--- config.mk ---
export PLATFORM = asap7
export DESIGN_NAME = cpu_bus_bridge
export DESIGN_NICKNAME = d
export VERILOG_FILES = /design/src/rtl/vdp_bus_pkg.sv /design/src/rtl/cpu_bus_bridge_strobe_filter.sv /design/src/rtl/cpu_bus_bridge.sv
export SDC_FILE = /design/constraint.sdc
export NUM_CORES = 1
export LEC_CHECK = 0
export BUFFER_PORTS_ARGS = -buffer_cell BUFx2_ASAP7_75t_R
export CAP_MARGIN = 20
export CORE_ASPECT_RATIO = 0.75
export CORE_MARGIN = 0.5
export CORE_UTILIZATION = 55
export CORNER = TC
export DETAILED_ROUTE_END_ITERATION = 7
export PLACE_DENSITY = 0.76
export SLEW_MARGIN = 10
export SYNTH_ARGS = -nofsm -noshare
export SYNTH_HDL_FRONTEND = slang
export SYNTH_SLANG_ARGS = --single-unit
--- constraint.sdc ---
# times in ps, capacitances in fF
create_clock -name clk -period 755 [get_ports clk]
set_input_delay 151 -clock clk [delete_from_list [all_inputs] [get_ports clk]]
set_output_delay 151 -clock clk [all_outputs]
set_load 2 [all_outputs]
--- src/rtl/vdp_bus_pkg.sv ---
// Shared definitions for the CPU-to-VDP bus bridge.
//
// Contents:
//   FIFO_DEPTH_MIN / FIFO_DEPTH_MAX : legal range for the write-queue depth
//                                     (the depth must also be a power of two)
//   issue_state_t                   : states of the request-issue FSM
package vdp_bus_pkg;

    localparam int FIFO_DEPTH_MIN = 2;
    localparam int FIFO_DEPTH_MAX = 16;

    typedef enum logic [1:0] {
        ST_IDLE  = 2'd0,
        ST_WRITE = 2'd1,
        ST_READ  = 2'd2
    } issue_state_t;

endpackage

--- src/rtl/cpu_bus_bridge_strobe_filter.sv ---
// Synchroniser and glitch filter for one active-low CPU strobe.
//
// Ports:
//   clk          : block clock
//   reset        : asynchronous active-high reset
//   strobe_n_raw : raw asynchronous strobe, active low
//   fall         : one-cycle pulse, registered in the same cycle the filtered
//                  strobe drops from 1 to 0
//
// The raw strobe passes through two flops. The filtered level only follows the
// synchronised level after FILTER_LEN consecutive disagreeing samples, and any
// agreeing sample restarts the count.
module strobe_filter #(
    parameter int FILTER_LEN = 3
) (
    input  logic clk,
    input  logic reset,
    input  logic strobe_n_raw,
    output logic fall
);

    localparam int CNT_W = $clog2(FILTER_LEN + 1);
    localparam logic [CNT_W-1:0] CNT_LAST = CNT_W'(FILTER_LEN - 1);

    logic             sync_q1;
    logic             sync_q2;
    logic             strobe_n_filt;
    logic [CNT_W-1:0] agree_cnt;

    // The synchroniser flops reset to the idle (high) level so that leaving
    // reset never looks like a strobe edge. The fall pulse is raised on the
    // same edge that commits the new low filtered level.
    always_ff @(posedge clk or posedge reset) begin
        if (reset) begin
            sync_q1       <= 1'b1;
            sync_q2       <= 1'b1;
            strobe_n_filt <= 1'b1;
            agree_cnt     <= '0;
            fall          <= 1'b0;
        end else begin
            sync_q1 <= strobe_n_raw;
            sync_q2 <= sync_q1;
            fall    <= 1'b0;
            if (sync_q2 != strobe_n_filt) begin
                if (agree_cnt == CNT_LAST) begin
                    strobe_n_filt <= sync_q2;
                    agree_cnt     <= '0;
                    fall          <= ~sync_q2;
                end else begin
                    agree_cnt <= agree_cnt + 1'b1;
                end
            end else begin
                agree_cnt <= '0;
            end
        end
    end

endmodule

--- src/rtl/cpu_bus_bridge.sv ---
// Bridge from an asynchronous CPU strobe bus to the VDP request/acknowledge bus.
//
// Ports:
//   clk, reset          : block clock, asynchronous active-high reset
//   csr_n, csw_n        : raw CPU read / write strobes, active low
//   mode, cd_in         : raw CPU port-select and data bus
//   req, wrt, adr, dbo  : VDP request, write qualifier, port address, data
//   ack                 : VDP acknowledge
//   clr_err             : clears the sticky overflow/conflict flags
//   fifo_level          : number of writes waiting in the queue
//   overflow, conflict  : sticky error flags
//
// CPU writes are queued in a small FIFO; a CPU read sets a single pending flag.
// The issue FSM always drains queued writes before serving a pending read, so a
// read can never overtake a write that was queued before it.
module cpu_bus_bridge
    import vdp_bus_pkg::*;
#(
    parameter int ADDR_W     = 2,
    parameter int FILTER_LEN = 3,
    parameter int FIFO_DEPTH = 4
) (
    input  logic                          clk,
    input  logic                          reset,
    input  logic                          csr_n,
    input  logic                          csw_n,
    input  logic [ADDR_W-1:0]             mode,
    input  logic [7:0]                    cd_in,
    output logic                          req,
    output logic                          wrt,
    output logic [ADDR_W-1:0]             adr,
    output logic [7:0]                    dbo,
    input  logic                          ack,
    input  logic                          clr_err,
    output logic [$clog2(FIFO_DEPTH):0]   fifo_level,
    output logic                          overflow,
    output logic                          conflict
);

    localparam int PTR_W = $clog2(FIFO_DEPTH);
    localparam int LVL_W = PTR_W + 1;
    localparam int ENT_W = ADDR_W + 8;
    localparam logic [LVL_W-1:0] LVL_FULL = LVL_W'(FIFO_DEPTH);

    logic [ADDR_W-1:0] mode_s1, mode_s2;
    logic [7:0]        cd_s1, cd_s2;
    logic              rd_fall, wr_fall;
    logic              rd_event, wr_event, both_event;
    logic              push_ok, pop;
    logic [PTR_W-1:0]  wr_ptr, rd_ptr;
    logic [LVL_W-1:0]  level;
    logic [ENT_W-1:0]  mem [FIFO_DEPTH];
    logic [ENT_W-1:0]  head;
    logic              rd_pending, rd_done;
    logic [ADDR_W-1:0] rd_adr;

    issue_state_t      state, state_n;
    logic              req_n, wrt_n;
    logic [ADDR_W-1:0] adr_n;
    logic [7:0]        dbo_n;

    strobe_filter #(.FILTER_LEN(FILTER_LEN)) u_rd_filter (
        .clk          (clk),
        .reset        (reset),
        .strobe_n_raw (csr_n),
        .fall         (rd_fall)
    );

    strobe_filter #(.FILTER_LEN(FILTER_LEN)) u_wr_filter (
        .clk          (clk),
        .reset        (reset),
        .strobe_n_raw (csw_n),
        .fall         (wr_fall)
    );

    // Port-select and data only need plain two-flop synchronisation; the CPU
    // holds them stable for the whole strobe, well beyond the filter delay.
    always_ff @(posedge clk or posedge reset) begin
        if (reset) begin
            mode_s1 <= '0;
            mode_s2 <= '0;
            cd_s1   <= '0;
            cd_s2   <= '0;
        end else begin
            mode_s1 <= mode;
            mode_s2 <= mode_s1;
            cd_s1   <= cd_in;
            cd_s2   <= cd_s1;
        end
    end

    // Coincident read and write edges are ambiguous, so both are discarded and
    // only the conflict flag records them.
    always_comb begin
        both_event = rd_fall & wr_fall;
        rd_event   = rd_fall & ~wr_fall;
        wr_event   = wr_fall & ~rd_fall;
        push_ok    = wr_event && (level != LVL_FULL);
        head       = mem[rd_ptr];
    end

    // Queue storage carries no reset: emptiness is tracked by the pointers and
    // level alone.
    always_ff @(posedge clk) begin
        if (push_ok) begin
            mem[wr_ptr] <= {mode_s2, cd_s2};
        end
    end

    // Pointers wrap naturally because the depth is a power of two. A push to a
    // full queue is dropped even if a pop happens in the same cycle.
    always_ff @(posedge clk or posedge reset) begin
        if (reset) begin
            wr_ptr <= '0;
            rd_ptr <= '0;
            level  <= '0;
        end else begin
            if (push_ok) begin
                wr_ptr <= wr_ptr + 1'b1;
            end
            if (pop) begin
                rd_ptr <= rd_ptr + 1'b1;
            end
            case ({push_ok, pop})
                2'b10:   level <= level + 1'b1;
                2'b01:   level <= level - 1'b1;
                default: level <= level;
            endcase
        end
    end

    // Only one read can be outstanding; further read edges while one is
    // pending are merged into it and keep the first address.
    always_ff @(posedge clk or posedge reset) begin
        if (reset) begin
            rd_pending <= 1'b0;
            rd_adr     <= '0;
        end else if (rd_event && !rd_pending) begin
            rd_pending <= 1'b1;
            rd_adr     <= mode_s2;
        end else if (rd_done) begin
            rd_pending <= 1'b0;
        end
    end

    // Sticky error flags: a new error in the same cycle as a clear survives.
    always_ff @(posedge clk or posedge reset) begin
        if (reset) begin
            overflow <= 1'b0;
            conflict <= 1'b0;
        end else begin
            overflow <= (wr_event && (level == LVL_FULL)) | (overflow & ~clr_err);
            conflict <= both_event | (conflict & ~clr_err);
        end
    end

    // Issue FSM next-state and next-output logic. Bus outputs are registered
    // and hold their values while waiting for ack. Returning through IDLE after
    // every ack gives the one-cycle gap between requests. Queued writes take
    // priority over a pending read.
    always_comb begin
        state_n = state;
        req_n   = req;
        wrt_n   = wrt;
        adr_n   = adr;
        dbo_n   = dbo;
        pop     = 1'b0;
        rd_done = 1'b0;
        case (state)
            ST_IDLE: begin
                if (level != '0) begin
                    pop     = 1'b1;
                    adr_n   = head[ENT_W-1:8];
                    dbo_n   = head[7:0];
                    wrt_n   = 1'b1;
                    req_n   = 1'b1;
                    state_n = ST_WRITE;
                end else if (rd_pending) begin
                    adr_n   = rd_adr;
                    wrt_n   = 1'b0;
                    req_n   = 1'b1;
                    state_n = ST_READ;
                end
            end
            ST_WRITE: begin
                if (ack) begin
                    req_n   = 1'b0;
                    state_n = ST_IDLE;
                end
            end
            ST_READ: begin
                if (ack) begin
                    req_n   = 1'b0;
                    rd_done = 1'b1;
                    state_n = ST_IDLE;
                end
            end
            default: begin
                req_n   = 1'b0;
                state_n = ST_IDLE;
            end
        endcase
    end

    // Issue FSM state and output registers; reset abandons any request.
    always_ff @(posedge clk or posedge reset) begin
        if (reset) begin
            state <= ST_IDLE;
            req   <= 1'b0;
            wrt   <= 1'b0;
            adr   <= '0;
            dbo   <= '0;
        end else begin
            state <= state_n;
            req   <= req_n;
            wrt   <= wrt_n;
            adr   <= adr_n;
            dbo   <= dbo_n;
        end
    end

    assign fifo_level = level;

endmodule

======== Yosys cells after proc, flatten, opt, wreduce, memory -nomap -nowiden ========
Memories as Yosys holds them, arrays and structs flattened.
Cells that the tools add are included.
storage, ports and cells
  bits in writable memories ............... 40
  word-level logic and storage cells ...... 101
  memories kept ........................... 1
  bits in registers ....................... 58
  output and inout port bits .............. 17
cells by class
  add/subtract/negate cells ............... 6
  bitwise operators ....................... 12
  mux-type cells .......................... 29
  equality and inequality tests ........... 12
  reduce and logical (&&, ||, !) cells .... 15
memory list
  name  words  bits a word  rd ports  clocked after Yosys merged registers in  wr ports  line                  RTL
  mem   4      10           1         0                                        1         cpu_bus_bridge.sv:52  logic [ENT_W-1:0] mem [FIFO_DEPTH];
operators by type and width
  kind                   count
  $mux W2                9
  $mux W1                17
  $reduce_and A2 Y1      5
  $add A2 B1 Y2 const B  4
  $eq A2 B2 Y1 const B   4
  $ne A3 B3 Y1 const B   2
  $pmux W3 S2            1
  $reduce_bool A2 Y1     3
  $and A1 B1 Y1          5
  $not A1 Y1             5
  $eq A2 B1 Y1 const B   2
  $pmux W2 S2            1
  $add A3 B1 Y3 const B  1
  $eq A3 B3 Y1 const B   1
  $logic_and A1 B1 Y1    3
  $reduce_bool A3 Y1     1
  $sub A3 B1 Y3 const B  1
  $logic_not A2 Y1       1
  $ne A1 B1 Y1           2
  $ne A2 B1 Y1 const B   1
  $or A1 B1 Y1           2
  $pmux W1 S2            1
  $reduce_or A2 Y1       1
  $logic_not A1 Y1       1

======== Depth between registers and ports, before layout ========
Gate-level depths: netlist of run 1.
  depth after elaboration ................. 5
  depth in mapped cells ................... 6
  mapped depth without buffers ............ 4

======== Modules after synthesis ========
Synthesis of run 1 repeated with hierarchy kept, for this count alone.
unflattened totals
  cells, all modules ...................... 395
  area, all modules ....................... 61.863 um^2
modules (own cells, without submodules)
  module          sequential area each (um^2)  area each (um^2)  instances  cells each
  cpu_bus_bridge  29.102                       55.156            1          355
  strobe_filter   2.274                        3.353             2          20

======== Least setup slack after synthesis of run 1 ========
OpenSTA, ideal clock, no wires.
  kind .................................... register -> output
  start ................................... reg level[0], in the netlist fifo_level[0]
  end ..................................... out fifo_level[0]
  required time ........................... 604.0 ps
  slack ................................... 502.9 ps
  arrival time ............................ 101.1 ps
  path buffers ............................ 0
  cell stages (with the launch flop) ...... 2
  path through ............................ DFFASRHQNx1 > INVx1
RTL lines
  item                      line                   RTL
  start: declaration        cpu_bus_bridge.sv:51   logic [LVL_W-1:0] level;
  start signal: assignment  cpu_bus_bridge.sv:125  2'b10: level <= level + 1'b1;
  start signal: assignment  cpu_bus_bridge.sv:126  2'b01: level <= level - 1'b1;
  start signal: assignment  cpu_bus_bridge.sv:127  default: level <= level;
  end: declaration          cpu_bus_bridge.sv:35   output logic [$clog2(FIFO_DEPTH):0] fifo_level,
No word-level cell between the ends.

======== Worst setup path in the final report of run 1 ========
  start ................................... reg wr_ptr[1]
  end ..................................... reg wr_ptr[1]
between the ends
  longest elaborated chain between the ends .. 1
RTL lines
  item                      line                   RTL
  start: declaration        cpu_bus_bridge.sv:50   logic [PTR_W-1:0] wr_ptr, rd_ptr;
  start signal: assignment  cpu_bus_bridge.sv:119  wr_ptr <= wr_ptr + 1'b1;
  $add A2 B1 Y2             cpu_bus_bridge.sv:119
No other way between the ends.
A chain may end at the register's enable or synchronous reset.

==> flow_summary_export.csv, run 1 <==
group,metric,value,unit
pwr,power,0.555,mW
yosys,yosys_warnings,1,
pwr,ir_drop,0.00204,V
routing,wl_per_cell,1.72,um
sta,timing.fmax,2.45,GHz
sta,max_slew_margin,0.317,
clocking,postCtsHoldBufs,0,
critical_path,end_kind,"flop",
final_layout,drive_above_1_share,0.203,
clocking,htreeDepth,3,
clocking,cts_buffers,9,
sta,finalMaxSlewViolations,0,
critical_path,crit_type,"flop to flop",
clocking,cts_setup_buffers,0,
final_layout,num_antenna_cells,0,
routing,finalWirelength,921,um
pwr,p_per_area,8200,mW/mm^2
yosys,yosysTopAreaCellShare,0.357,
clocking,clockBufferDepth,2,
die,ios,33,
grt,grt_pass1_vias,3347,
worst_hold_path,worstHoldPathType,"flop to flop",
placed_design,gp_congestion,0.563,
pwr,power.switching,0.204,mW
placed_design,portBuffers,32,
grt,globalRoute.totalOverflow,0,
yosys,yosys-top-cells-area,"DFFASRHQNx1, DFFHQNx1, AOI21x1",
sta,setup-violations-final,0,
outcome,status,"finished, final reports clean",
grt,grt_use_total,0.0898,
pwr,p_seq_frac,0.482,
yosys,ys.flop_type,"DFFASRHQNx1",
yosys,synth_sequential_area_ratio,0.547,
clocking,post_cts_resize_count,0,
yosys,yosysTopAreaCell,"DFFASRHQNx1",
clocking,root_buffer,"BUFx4",
critical_path,worstSetupStartpointType,"flop",
flow_run,drv_cap,0,
final_layout,area_growth,10.0,%
routing,vias,3634,
sta,fin_tns_setup,0,ps
pwr,p_comb_frac,0.350,
critical_path,critPathMaxStageDelay,143,ps
clocking,worstSkewPairLatency,66,ps
pwr,power.internal,0.351,mW
sta,report.final.hold_viol_count,0,
die,start_util,0.568,
sta,worst_slew_pin_slew,219,ps
routing,ant_nets,0,
clocking,cts.sinks,98,
sta,min_period,408,ps
sta,fin_crit_sh,0.541,
yosys,syn_area,61.5,um^2
yosys,netlist_instances,385,
routing,drcViolationCount,0,
routing,firstDrtPassIters,4,
yosys,synth_async_sr_flop_share,0.592,
sta,holdWs,43.9,ps
sta,worst_slack,347,ps
critical_path,worstPathMaxFanout,23,
critical_path,critPathSlowestCell,"DFFASRHQNx1",
grt,grt_first_pass_wirelength,1.54,mm
sta,fin_skew,5.09,ps
critical_path,cp.arrival,461,ps
die,dieArea,134,um^2
placed_design,place_hpwl,645,um
placed_design,dpl_worst_slack,354,ps
grt,grt_max_degree,59,
pwr,power_leakage,46.4,nW
critical_path,cp_cell_sequence,"INVx1 > NAND3x2 > AND2x2",
die,die_w,13.2,um
sta,grt_setup_unrepaired,"no",
yosys,synth.avg_cell_area,0.160,um^2
final_layout,nNetsFinal,479,
die,dieHeight,10.2,um
clocking,clk_pin_slew,26,ps
routing,drt_iter0_markers,200,
yosys,synth.distinct_cells,33,
clocking,cts_tree,"done",
critical_path,required,807,ps
pwr,swShare,0.367,
yosys,ys_ff_latch,98,
pwr,p_clk_frac,0.168,
die,row_count,33,
routing,avgViaCountPerCell,6.81,
die,core_area,108,um^2
[layer usage]
layer | track usage | vias up | share of wire | routed length [um]
M1 | - | 1395 | - | -
M4 | 0.0279 | 24 | 0.080 | 74
M7 | 0 | - | 0 | 0
M5 | 0.0195 | 0 | 0.017 | 16
M3 | 0.169 | 166 | 0.48 | 441
M6 | 0 | 0 | 0 | 0
M2 | 0.225 | 2049 | 0.42 | 389
[final cells by class]
| class | instances | area, um^2 |
|---|---|---|
| Clock buffer | 15 | 1.85 |
| Clock inverter | 1 | 0.0729 |
| Multi-Input combinational cell | 203 | 22.5 |
| Tie cell | 58 | 2.54 |
| Timing Repair Buffer | 34 | 2.51 |
| Inverter | 59 | 2.64 |
| Fill cell | 572 | 40.6 |
| Tap cell | 66 | 1.92 |
| Sequential cell | 98 | 33.7 |
[final timing paths]
check                                             to  cells after the start  slack [ps]      start
max in group asynchronous  u_rd_filter.strobe_n_filt                      3         541      reset
min                                         cd_s2[6]                      1          44   cd_s1[6]
min reg2reg                                 cd_s2[6]                      1          44   cd_s1[6]
min in group asynchronous                   cd_s1[6]                      3         132      reset
max reg2reg                                wr_ptr[1]                      3         347  wr_ptr[1]
max                                        wr_ptr[1]                      3         347  wr_ptr[1]
[worst max-delay path, delay by kind of cell (launching register included)]
kind,cells,cell delay [ps]
buffers and inverters,1,131
flip-flops,1,143
AND/OR/NAND/NOR,2,116
[power groups by stage]
stage / registers [mW] / logic [mW] / clock network (mW)
3_3_place_gp: 0.272 / 0.191 / 0
5_1_grt: 0.271 / 0.205 / 0.0980
2_1_floorplan: 0.255 / 0.200 / 0
3_5_place_dp: 0.273 / 0.194 / 0
6_report: 0.268 / 0.194 / 0.0934
4_1_cts: 0.268 / 0.194 / 0.0940
[layout by cell type, fill, tap and decap left out, types with 2 or more instances in the layout]
| cell | instances |
|---|---|
| INVx1 | 56 |
| XNOR2x1 | 4 |
| BUFx3 | 2 |
| AO221x1 | 3 |
| TIEHIx1 | 58 |
| OA211x2 | 16 |
| AOI21x1 | 47 |
| OR3x1 | 10 |
| AO22x1 | 2 |
| XOR2x2 | 2 |
| DFFHQNx1 | 40 |
| XNOR2x2 | 2 |
| DFFASRHQNx1 | 58 |
| AND2x2 | 4 |
| AND4x1 | 47 |
| NOR2x2 | 2 |
| AO21x1 | 5 |
| BUFx2 | 36 |
| NOR2x1 | 3 |
| AND3x1 | 10 |
| NAND2x1 | 25 |
| BUFx4 | 9 |
| INVx2 | 2 |
| OR2x2 | 2 |
| INVx3 | 2 |
| OAI21x1 | 3 |
| NAND3x2 | 4 |
| OA21x2 | 8 |
[per-stage QoR]
| stage | instances | utilization | area [um^2] |
|---|---|---|---|
| floorplan | 442 | - | 64.0 |
| global placement | 518 | 0.607 | 65.8 |
| detailed placement | 518 | 0.607 | 65.8 |
| CTS | 534 | 0.625 | 67.7 |
| global route | 534 | 0.625 | 67.7 |
| finish | 534 | 0.625 | 67.7 |
[synthesized netlist by cell type (2+ instances only)]
library cell / count
NAND3x2: 4
AO22x1: 2
AND3x1: 10
AO221x1: 3
OR2x2: 2
OA211x2: 16
NOR2x1: 3
NAND2x1: 25
BUFx6f: 5
XOR2x2: 2
BUFx3: 2
AND4x1: 47
OAI21x1: 3
XNOR2x2: 2
NOR2x2: 2
BUFx2: 14
AO21x1: 5
OR3x1: 10
DFFASRHQNx1: 58
DFFHQNx1: 40
AOI21x1: 47
INVx1: 57
BUFx12f: 3
OA21x2: 8
AND2x2: 4
XNOR2x1: 4
[flip-flops by register name, indices dropped and copies added, names as in the netlist, 2 cells and up]
register               cells
rd_ptr                     2
u_wr_filter.agree_cnt      2
dbo                        8
mem                       40
fifo_level                 3
mode_s1                    2
state                      2
wr_ptr                     2
u_rd_filter.agree_cnt      2
rd_adr                     2
cd_s1                      8
mode_s2                    2
cd_s2                      8
adr                        2
[kinds of logic after synthesis]
kind of cell,synth area share
AO/OA/AOI/OAI,0.162
XOR/XNOR,0.0218
adder cells (fa/ha/maj),0.00213
buffers and inverters,0.0867
flip-flops,0.547
other,0.000711
AND/OR/NAND/NOR,0.180
(Power assumes the default switching activity.)
==> inputs of run 2 (changes only) <==
--- a/config.mk
+++ b/config.mk
@@ -9,10 +9,10 @@
 export CAP_MARGIN = 20
 export CORE_ASPECT_RATIO = 0.75
 export CORE_MARGIN = 0.5
-export CORE_UTILIZATION = 55
+export CORE_UTILIZATION = 54
 export CORNER = TC
 export DETAILED_ROUTE_END_ITERATION = 7
-export PLACE_DENSITY = 0.76
+export PLACE_DENSITY = 0.77
 export SLEW_MARGIN = 10
 export SYNTH_ARGS = -nofsm -noshare
 export SYNTH_HDL_FRONTEND = slang
==> constraint.sdc (replaced) <==
# times in ps, capacitances in fF
create_clock -name clk -period 330 [get_ports clk]
set_input_delay 66 -clock clk [delete_from_list [all_inputs] [get_ports clk]]
set_output_delay 66 -clock clk [all_outputs]
set_load 2 [all_outputs]
==> run 2 against run 1 <==
Effect of this change:
- final area rose by 2.7%
- count of clock-buffer cells in the layout fell by 4
- hold slack got worse by 37 ps
- clock power rose by 120%
- critical path depth rose by 2
- register-to-register slack got worse by 300 ps
- largest cell class unchanged
- fmax rose by 47%
- non-clock buffer count rose by 20
==> flow_summary_export.csv, run 2 (synthesized netlist as in run 1, its figures left out) <==
group,metric,value,unit
placed_design,placed_cell_area,66.6,um^2
pwr,p_per_area,18400,mW/mm^2
clocking,root_buffer,"BUFx4",
grt,grt_pass1_vias,3302,
sta,grt_setup_unrepaired,"no",
routing,finalWirelength,935,um
critical_path,critPathMaxStageDelay,81,ps
routing,ant_nets,0,
final_layout,largest-register,"mem",
clocking,htreeDepth,3,
critical_path,crit_type,"flop to flop",
critical_path,end_kind,"flop",
sta,timing.fmax,3.59,GHz
die,core_area,113,um^2
routing,firstDrtPassIters,4,
routing,drcViolationCount,0,
routing,avgViaCountPerCell,6.64,
clocking,cts_tree,"done",
final_layout,area_growth,12.9,%
final_layout,final_cell_mix,"DFFASRHQNx1, TIEHIx1, INVx1, AOI21x1, AND4x1",
final_layout,largest_reg_flops,40,
critical_path,worstPathMaxFanout,21,
worst_hold_path,worstHoldPathType,"input pin to flop",
clocking,clockBufferDepth,2,
sta,setup-violations-final,0,
placed_design,gp_congestion,0.576,
final_layout,num_antenna_cells,0,
critical_path,cp.arrival,341,ps
die,dieArea,137,um^2
placed_design,portBuffers,32,
pwr,ir_drop,0.00533,V
sta,max_slew_margin,0.554,
die,dieHeight,10.2,um
sta,fin_crit_sh,0.844,
outcome,status,"finished, final reports clean",
critical_path,required,392,ps
final_layout,drive_above_1_share,0.236,
sta,fin_tns_setup,0,ps
die,die_w,13.3,um
die,row_count,34,
placed_design,place_hpwl,671,um
critical_path,critPathSlowestCell,"DFFASRHQNx1",
sta,min_period,278,ps
final_layout,multi_input_area,22.5,um^2
final_layout,nNetsFinal,499,
sta,finalMaxSlewViolations,0,
grt,grt_first_pass_wirelength,1.55,mm
critical_path,cp_cell_sequence,"NAND2x1 > OA211x2 > BUFx3 > AND4x1 > AOI21x1",
grt,grt_use_total,0.0913,
clocking,worstSkewPairLatency,67,ps
grt,grt_max_degree,34,
sta,fin_skew,4.60,ps
die,start_util,0.547,
routing,wl_per_cell,1.68,um
routing,vias,3691,
critical_path,r2r_slack,52,ps
sta,report.final.hold_viol_count,0,
die,ios,33,
clocking,cts_buffers,9,
pwr,power_leakage,48.3,nW
clocking,cts.sinks,98,
sta,worst_slew_pin_slew,143,ps
clocking,clk_pin_slew,29,ps
final_layout,regArea,33.7,um^2
grt,globalRoute.totalOverflow,0,
final_layout,fill_cells,575,
flow_run,drv_cap,0,
routing,drt_iter0_markers,112,
final_layout,fin_area,69.5,um^2
clocking,cts_setup_buffers,0,
critical_path,worstSetupStartpointType,"flop",
## run 2: cell types whose count changed in the layout (fill, tap and decap cells not counted), sizes merged
cell / previous run / this run
BUF: 49 / 65
INV: 60 / 63
CKINVDC: 0 / 1
## run 2: metal layers
metal	GRT usage	vias up	wire [um]
M4	0.0347	22	82
M5	0.0216	0	15
M3	0.161	182	442
M2	0.234	2050	393
M7	0	-	0
M6	0	0	0
M1	-	1437	-
## run 2: cell type report
type | instances | area share
Sequential cell | 98 | 0.484
Multi-Input combinational cell | 203 | 0.324
Timing Repair Buffer | 54 | 0.0596
Inverter | 59 | 0.0380
Tie cell | 58 | 0.0365
Tap cell | 68 | 0.0285
Clock buffer | 11 | 0.0191
Clock inverter | 5 | 0.0103
## run 2: final timing paths
check,startpoint,endpoint,cells past startpoint
worst max-delay path,fifo_level[0],mem[0][4],5
worst min-delay path,clr_err,conflict,2
worst max register to register,fifo_level[0],mem[0][4],5
worst min register to register,mode_s1[1],mode_s2[1],1
max in group asynchronous,reset,dbo[2],3
min in group asynchronous,reset,cd_s1[6],2
## run 2: what timing repair did
| action | CTS | global route |
|---|---|---|
| hold buffers | 12 | 0 |
| gates resized for setup | 0 | 0 |
| endpoints found under the hold margin | 12 | 0 |
## run 2: metrics by stage
stage,utilization,hold slack (ps),total power [mW],setup slack (ps),std cells
2_1_floorplan,-,46.6,1.04,32.9,442
3_3_place_gp,0.592,46.7,1.07,64.6,528
3_5_place_dp,0.592,47.0,1.09,57.5,528
4_1_cts,0.618,5.05,1.29,54.3,556
5_1_grt,0.618,1.31,1.33,41.5,556
6_report,0.618,7.11,1.28,51.5,556
## run 2: power breakdown
group          internal (mW)  leakage [nW]  total [mW]  switching (mW)
sequential             0.493          18.9       0.579          0.0861
combinational          0.220          27.1       0.495           0.276
clock                 0.0842          2.32       0.207           0.123
total                  0.797          48.3        1.28           0.484
## run 2: critical path, delay by kind of cell (launching register included)
kind / cells / cell delay (ps)
DFF: 1 / 81
and+or+nand+nor: 2 / 70
AOI/OAI and AO/OA: 2 / 69
buffers and inverters: 1 / 47
==> inputs of run 3 (changes only) <==
--- a/config.mk
+++ b/config.mk
@@ -5,6 +5,7 @@
 export SDC_FILE = /design/constraint.sdc
 export NUM_CORES = 1
 export LEC_CHECK = 0
+export ABC_AREA = 1
 export BUFFER_PORTS_ARGS = -buffer_cell BUFx2_ASAP7_75t_R
 export CAP_MARGIN = 20
 export CORE_ASPECT_RATIO = 0.75
==> constraint.sdc (replaced) <==
# times in ps, capacitances in fF
create_clock -name clk -period 236 [get_ports clk]
set_input_delay 47.2 -clock clk [delete_from_list [all_inputs] [get_ports clk]]
set_output_delay 47.2 -clock clk [all_outputs]
set_load 2 [all_outputs]
==> run 3 against run 2 <==
Effect of this change:
- synthesized cell count rose by 6.8%
- critical endpoint is now mem[1][8]
- critical path type unchanged
- the run now ends with negative setup slack unresolved
- clock skew down 0.92 ps
- hold slack got worse by 3.2 ps
- global-route usage hardly changed
- final area is 9.5% higher
- sequential power grew 42%
- worst setup slack worse by 52 ps
- synthesized area barely moved
- fmax up 18%
- clock power is 46% higher
==> flow_summary_export.csv, run 3 <==
group,metric,value,unit
final_layout,fin_area,76.1,um^2
yosys,ys_top_cells_by_count,"NAND2x1, DFFASRHQNx1, INVx1",
routing,wl_per_cell,1.54,um
sta,fin_skew,3.68,ps
final_layout,num_antenna_cells,0,
grt,grt_use_total,0.0909,
critical_path,cp_top_family,"simple AND/OR/NAND/NOR gates",
yosys,ys_ff_latch,98,
die,core_area,113,um^2
placed_design,portBuffers,32,
critical_path,critPathSlowestCell,"DFFASRHQNx1",
clocking,clockBufferDepth,2,
yosys,yosys.cell_count.top_type,"NAND2x1",
final_layout,area_growth,23.5,%
critical_path,required,298,ps
sta,fin_tns_setup,-0.324,ps
final_layout,final_common_cell,"NAND2x1",
pwr,power_leakage,57.9,nW
die,ios,33,
sta,timing.fmax,4.23,GHz
sta,grt_setup_unrepaired,"yes",
critical_path,end_kind,"flop",
sta,finalMaxSlewViolations,0,
sta,fin_crit_sh,1.00,
critical_path,critPathMaxStageDelay,63,ps
yosys,netlist_instances,411,
critical_path,worstSetupStartpointType,"flop",
routing,ant_nets,0,
clocking,cts_buffers,9,
placed_design,place_hpwl,657,um
routing,finalWirelength,982,um
yosys,yosysTopAreaCell,"DFFASRHQNx1",
pwr,p_per_area,28000,mW/mm^2
placed_design,placed_cell_area,69.0,um^2
critical_path,critPathBufInv,3,
critical_path,crit_type,"flop to flop",
routing,firstDrtPassIters,4,
critical_path,cpMostUsedCell,"NAND2x1",
final_layout,fill_cells,574,
critical_path,cp.arrival,298,ps
yosys,yosysTopAreaCellShare,0.357,
yosys,synth_async_sr_flop_share,0.592,
sta,max_slew_margin,0.705,
routing,drt_iter0_markers,98,
yosys,ys.flop_type,"DFFASRHQNx1",
routing,drcViolationCount,0,
sta,worst_slack,-0.324,ps
sta,min_period,236,ps
final_layout,drive_above_1_share,0.288,
sta,holdWs,3.91,ps
grt,grt_max_degree,32,
clocking,worstSkewPairLatency,65,ps
outcome,violations,"negative setup slack",
die,dieHeight,10.2,um
yosys,synth.distinct_cells,25,
routing,avgViaCountPerCell,6.11,
flow_run,drv_cap,0,
yosys,yosys_warnings,1,
final_layout,nNetsFinal,581,
grt,grt_first_pass_wirelength,1.55,mm
sta,worst_slew_pin_slew,94.4,ps
die,start_util,0.547,
yosys,synth.avg_cell_area,0.150,um^2
sta,report.final.hold_viol_count,0,
placed_design,gp_congestion,0.529,
grt,grt_pass1_vias,3447,
clocking,htreeDepth,3,
die,die_w,13.3,um
outcome,status,"finished, violations left",
final_layout,largest-register,"mem",
sta,setup-violations-final,1,
critical_path,worstPathMaxFanout,5,
pwr,ir_drop,0.00670,V
final_layout,largest_reg_flops,40,
clocking,cts.sinks,98,
final_layout,final_cell_mix,"NAND2x1, DFFASRHQNx1, TIEHIx1, BUFx2, INVx1",
worst_hold_path,worstHoldPathType,"input pin to async pin",
critical_path,cp_cell_sequence,"BUFx6f > INVx8 > AOI21x1 > BUFx3 > NAND2x2 > NOR2x2 > NAND2x1 > NAND2x1",
yosys,synth_sequential_area_ratio,0.547,
routing,vias,3898,
yosys,syn_area,61.6,um^2
grt,globalRoute.totalOverflow,0,
clocking,root_buffer,"BUFx4",
clocking,cts_tree,"done",
clocking,clk_pin_slew,25,ps
die,row_count,34,
yosys,yosys-top-cells-area,"DFFASRHQNx1, DFFHQNx1, NAND2x1",
die,dieArea,137,um^2
[run 3: cell families after synthesis]
kind of cell / count (synthesis) / synth area share
flops: 98 / 0.547
compound gates: 123 / 0.207
xor+xnor: 7 / 0.0185
simple gates: 110 / 0.162
other cells: 1 / 0.000710
buf+inv: 72 / 0.0654
[run 3: worst paths after layout]
check | from | end | slack, ps | cells after the start
worst max-delay path | fifo_level[2] | mem[1][8] | -0.3 | 8
min in group clk | clr_err | overflow | 4 | 3
max in group asynchronous | reset | u_wr_filter.strobe_n_filt | 149 | 4
worst min-delay path | reset | cd_s1[7] | 4 | 3
worst min register to register | cd_s1[4] | cd_s2[4] | 41 | 1
worst max register to register | fifo_level[2] | mem[1][8] | -0.3 | 8
[run 3: layout make-up]
class                   instances  area [um^2]  share of cell area
tie cells                      58         2.54              0.0334
multi-input cells             242         24.4               0.320
flip-flops and latches         98         33.7               0.442
inverters                      55         2.60              0.0341
well taps                      68         1.98              0.0261
repair buffers                101         8.92               0.117
clock buffers                  16         2.00              0.0263
[run 3: routing by layer]
metal  GRT usage  vias up  share of wire  wire length, um
M1             -     1548              -                -
M2         0.224     2158           0.42              415
M6             0        0              0                0
M4        0.0292       24          0.079               78
M3         0.173      168           0.48              475
M5        0.0206        0          0.013               13
M7             0        -              0                0
[run 3: through the flow]
step	setup slack (ps)	utilization	instances	total power, mW
floorplan	-3.35	-	468	1.61
global placement	3.35	0.613	570	1.74
detailed placement	0.0199	0.613	570	1.75
CTS	0.0305	0.650	613	2.06
global route	-9.00	0.676	638	2.20
finish	-0.324	0.676	638	2.13
[run 3: timing repair]
item	CTS	global route
pin swaps	0	22
hold buffers	25	0
endpoints found under the hold margin	21	0
setup buffers	2	18
gates cloned	0	8
setup endpoints to repair	2	51
gates resized for setup	6	22
[run 3: power by group]
| group | switching (mW) | internal [mW] |
|---|---|---|
| registers | 0.116 | 0.705 |
| logic | 0.533 | 0.470 |
| clock network | 0.148 | 0.155 |
| total | 0.797 | 1.33 |
[run 3: worst min-delay path: stages]
cell	delay (ps)
BUFx2	15
BUFx2	18
INVx2	22
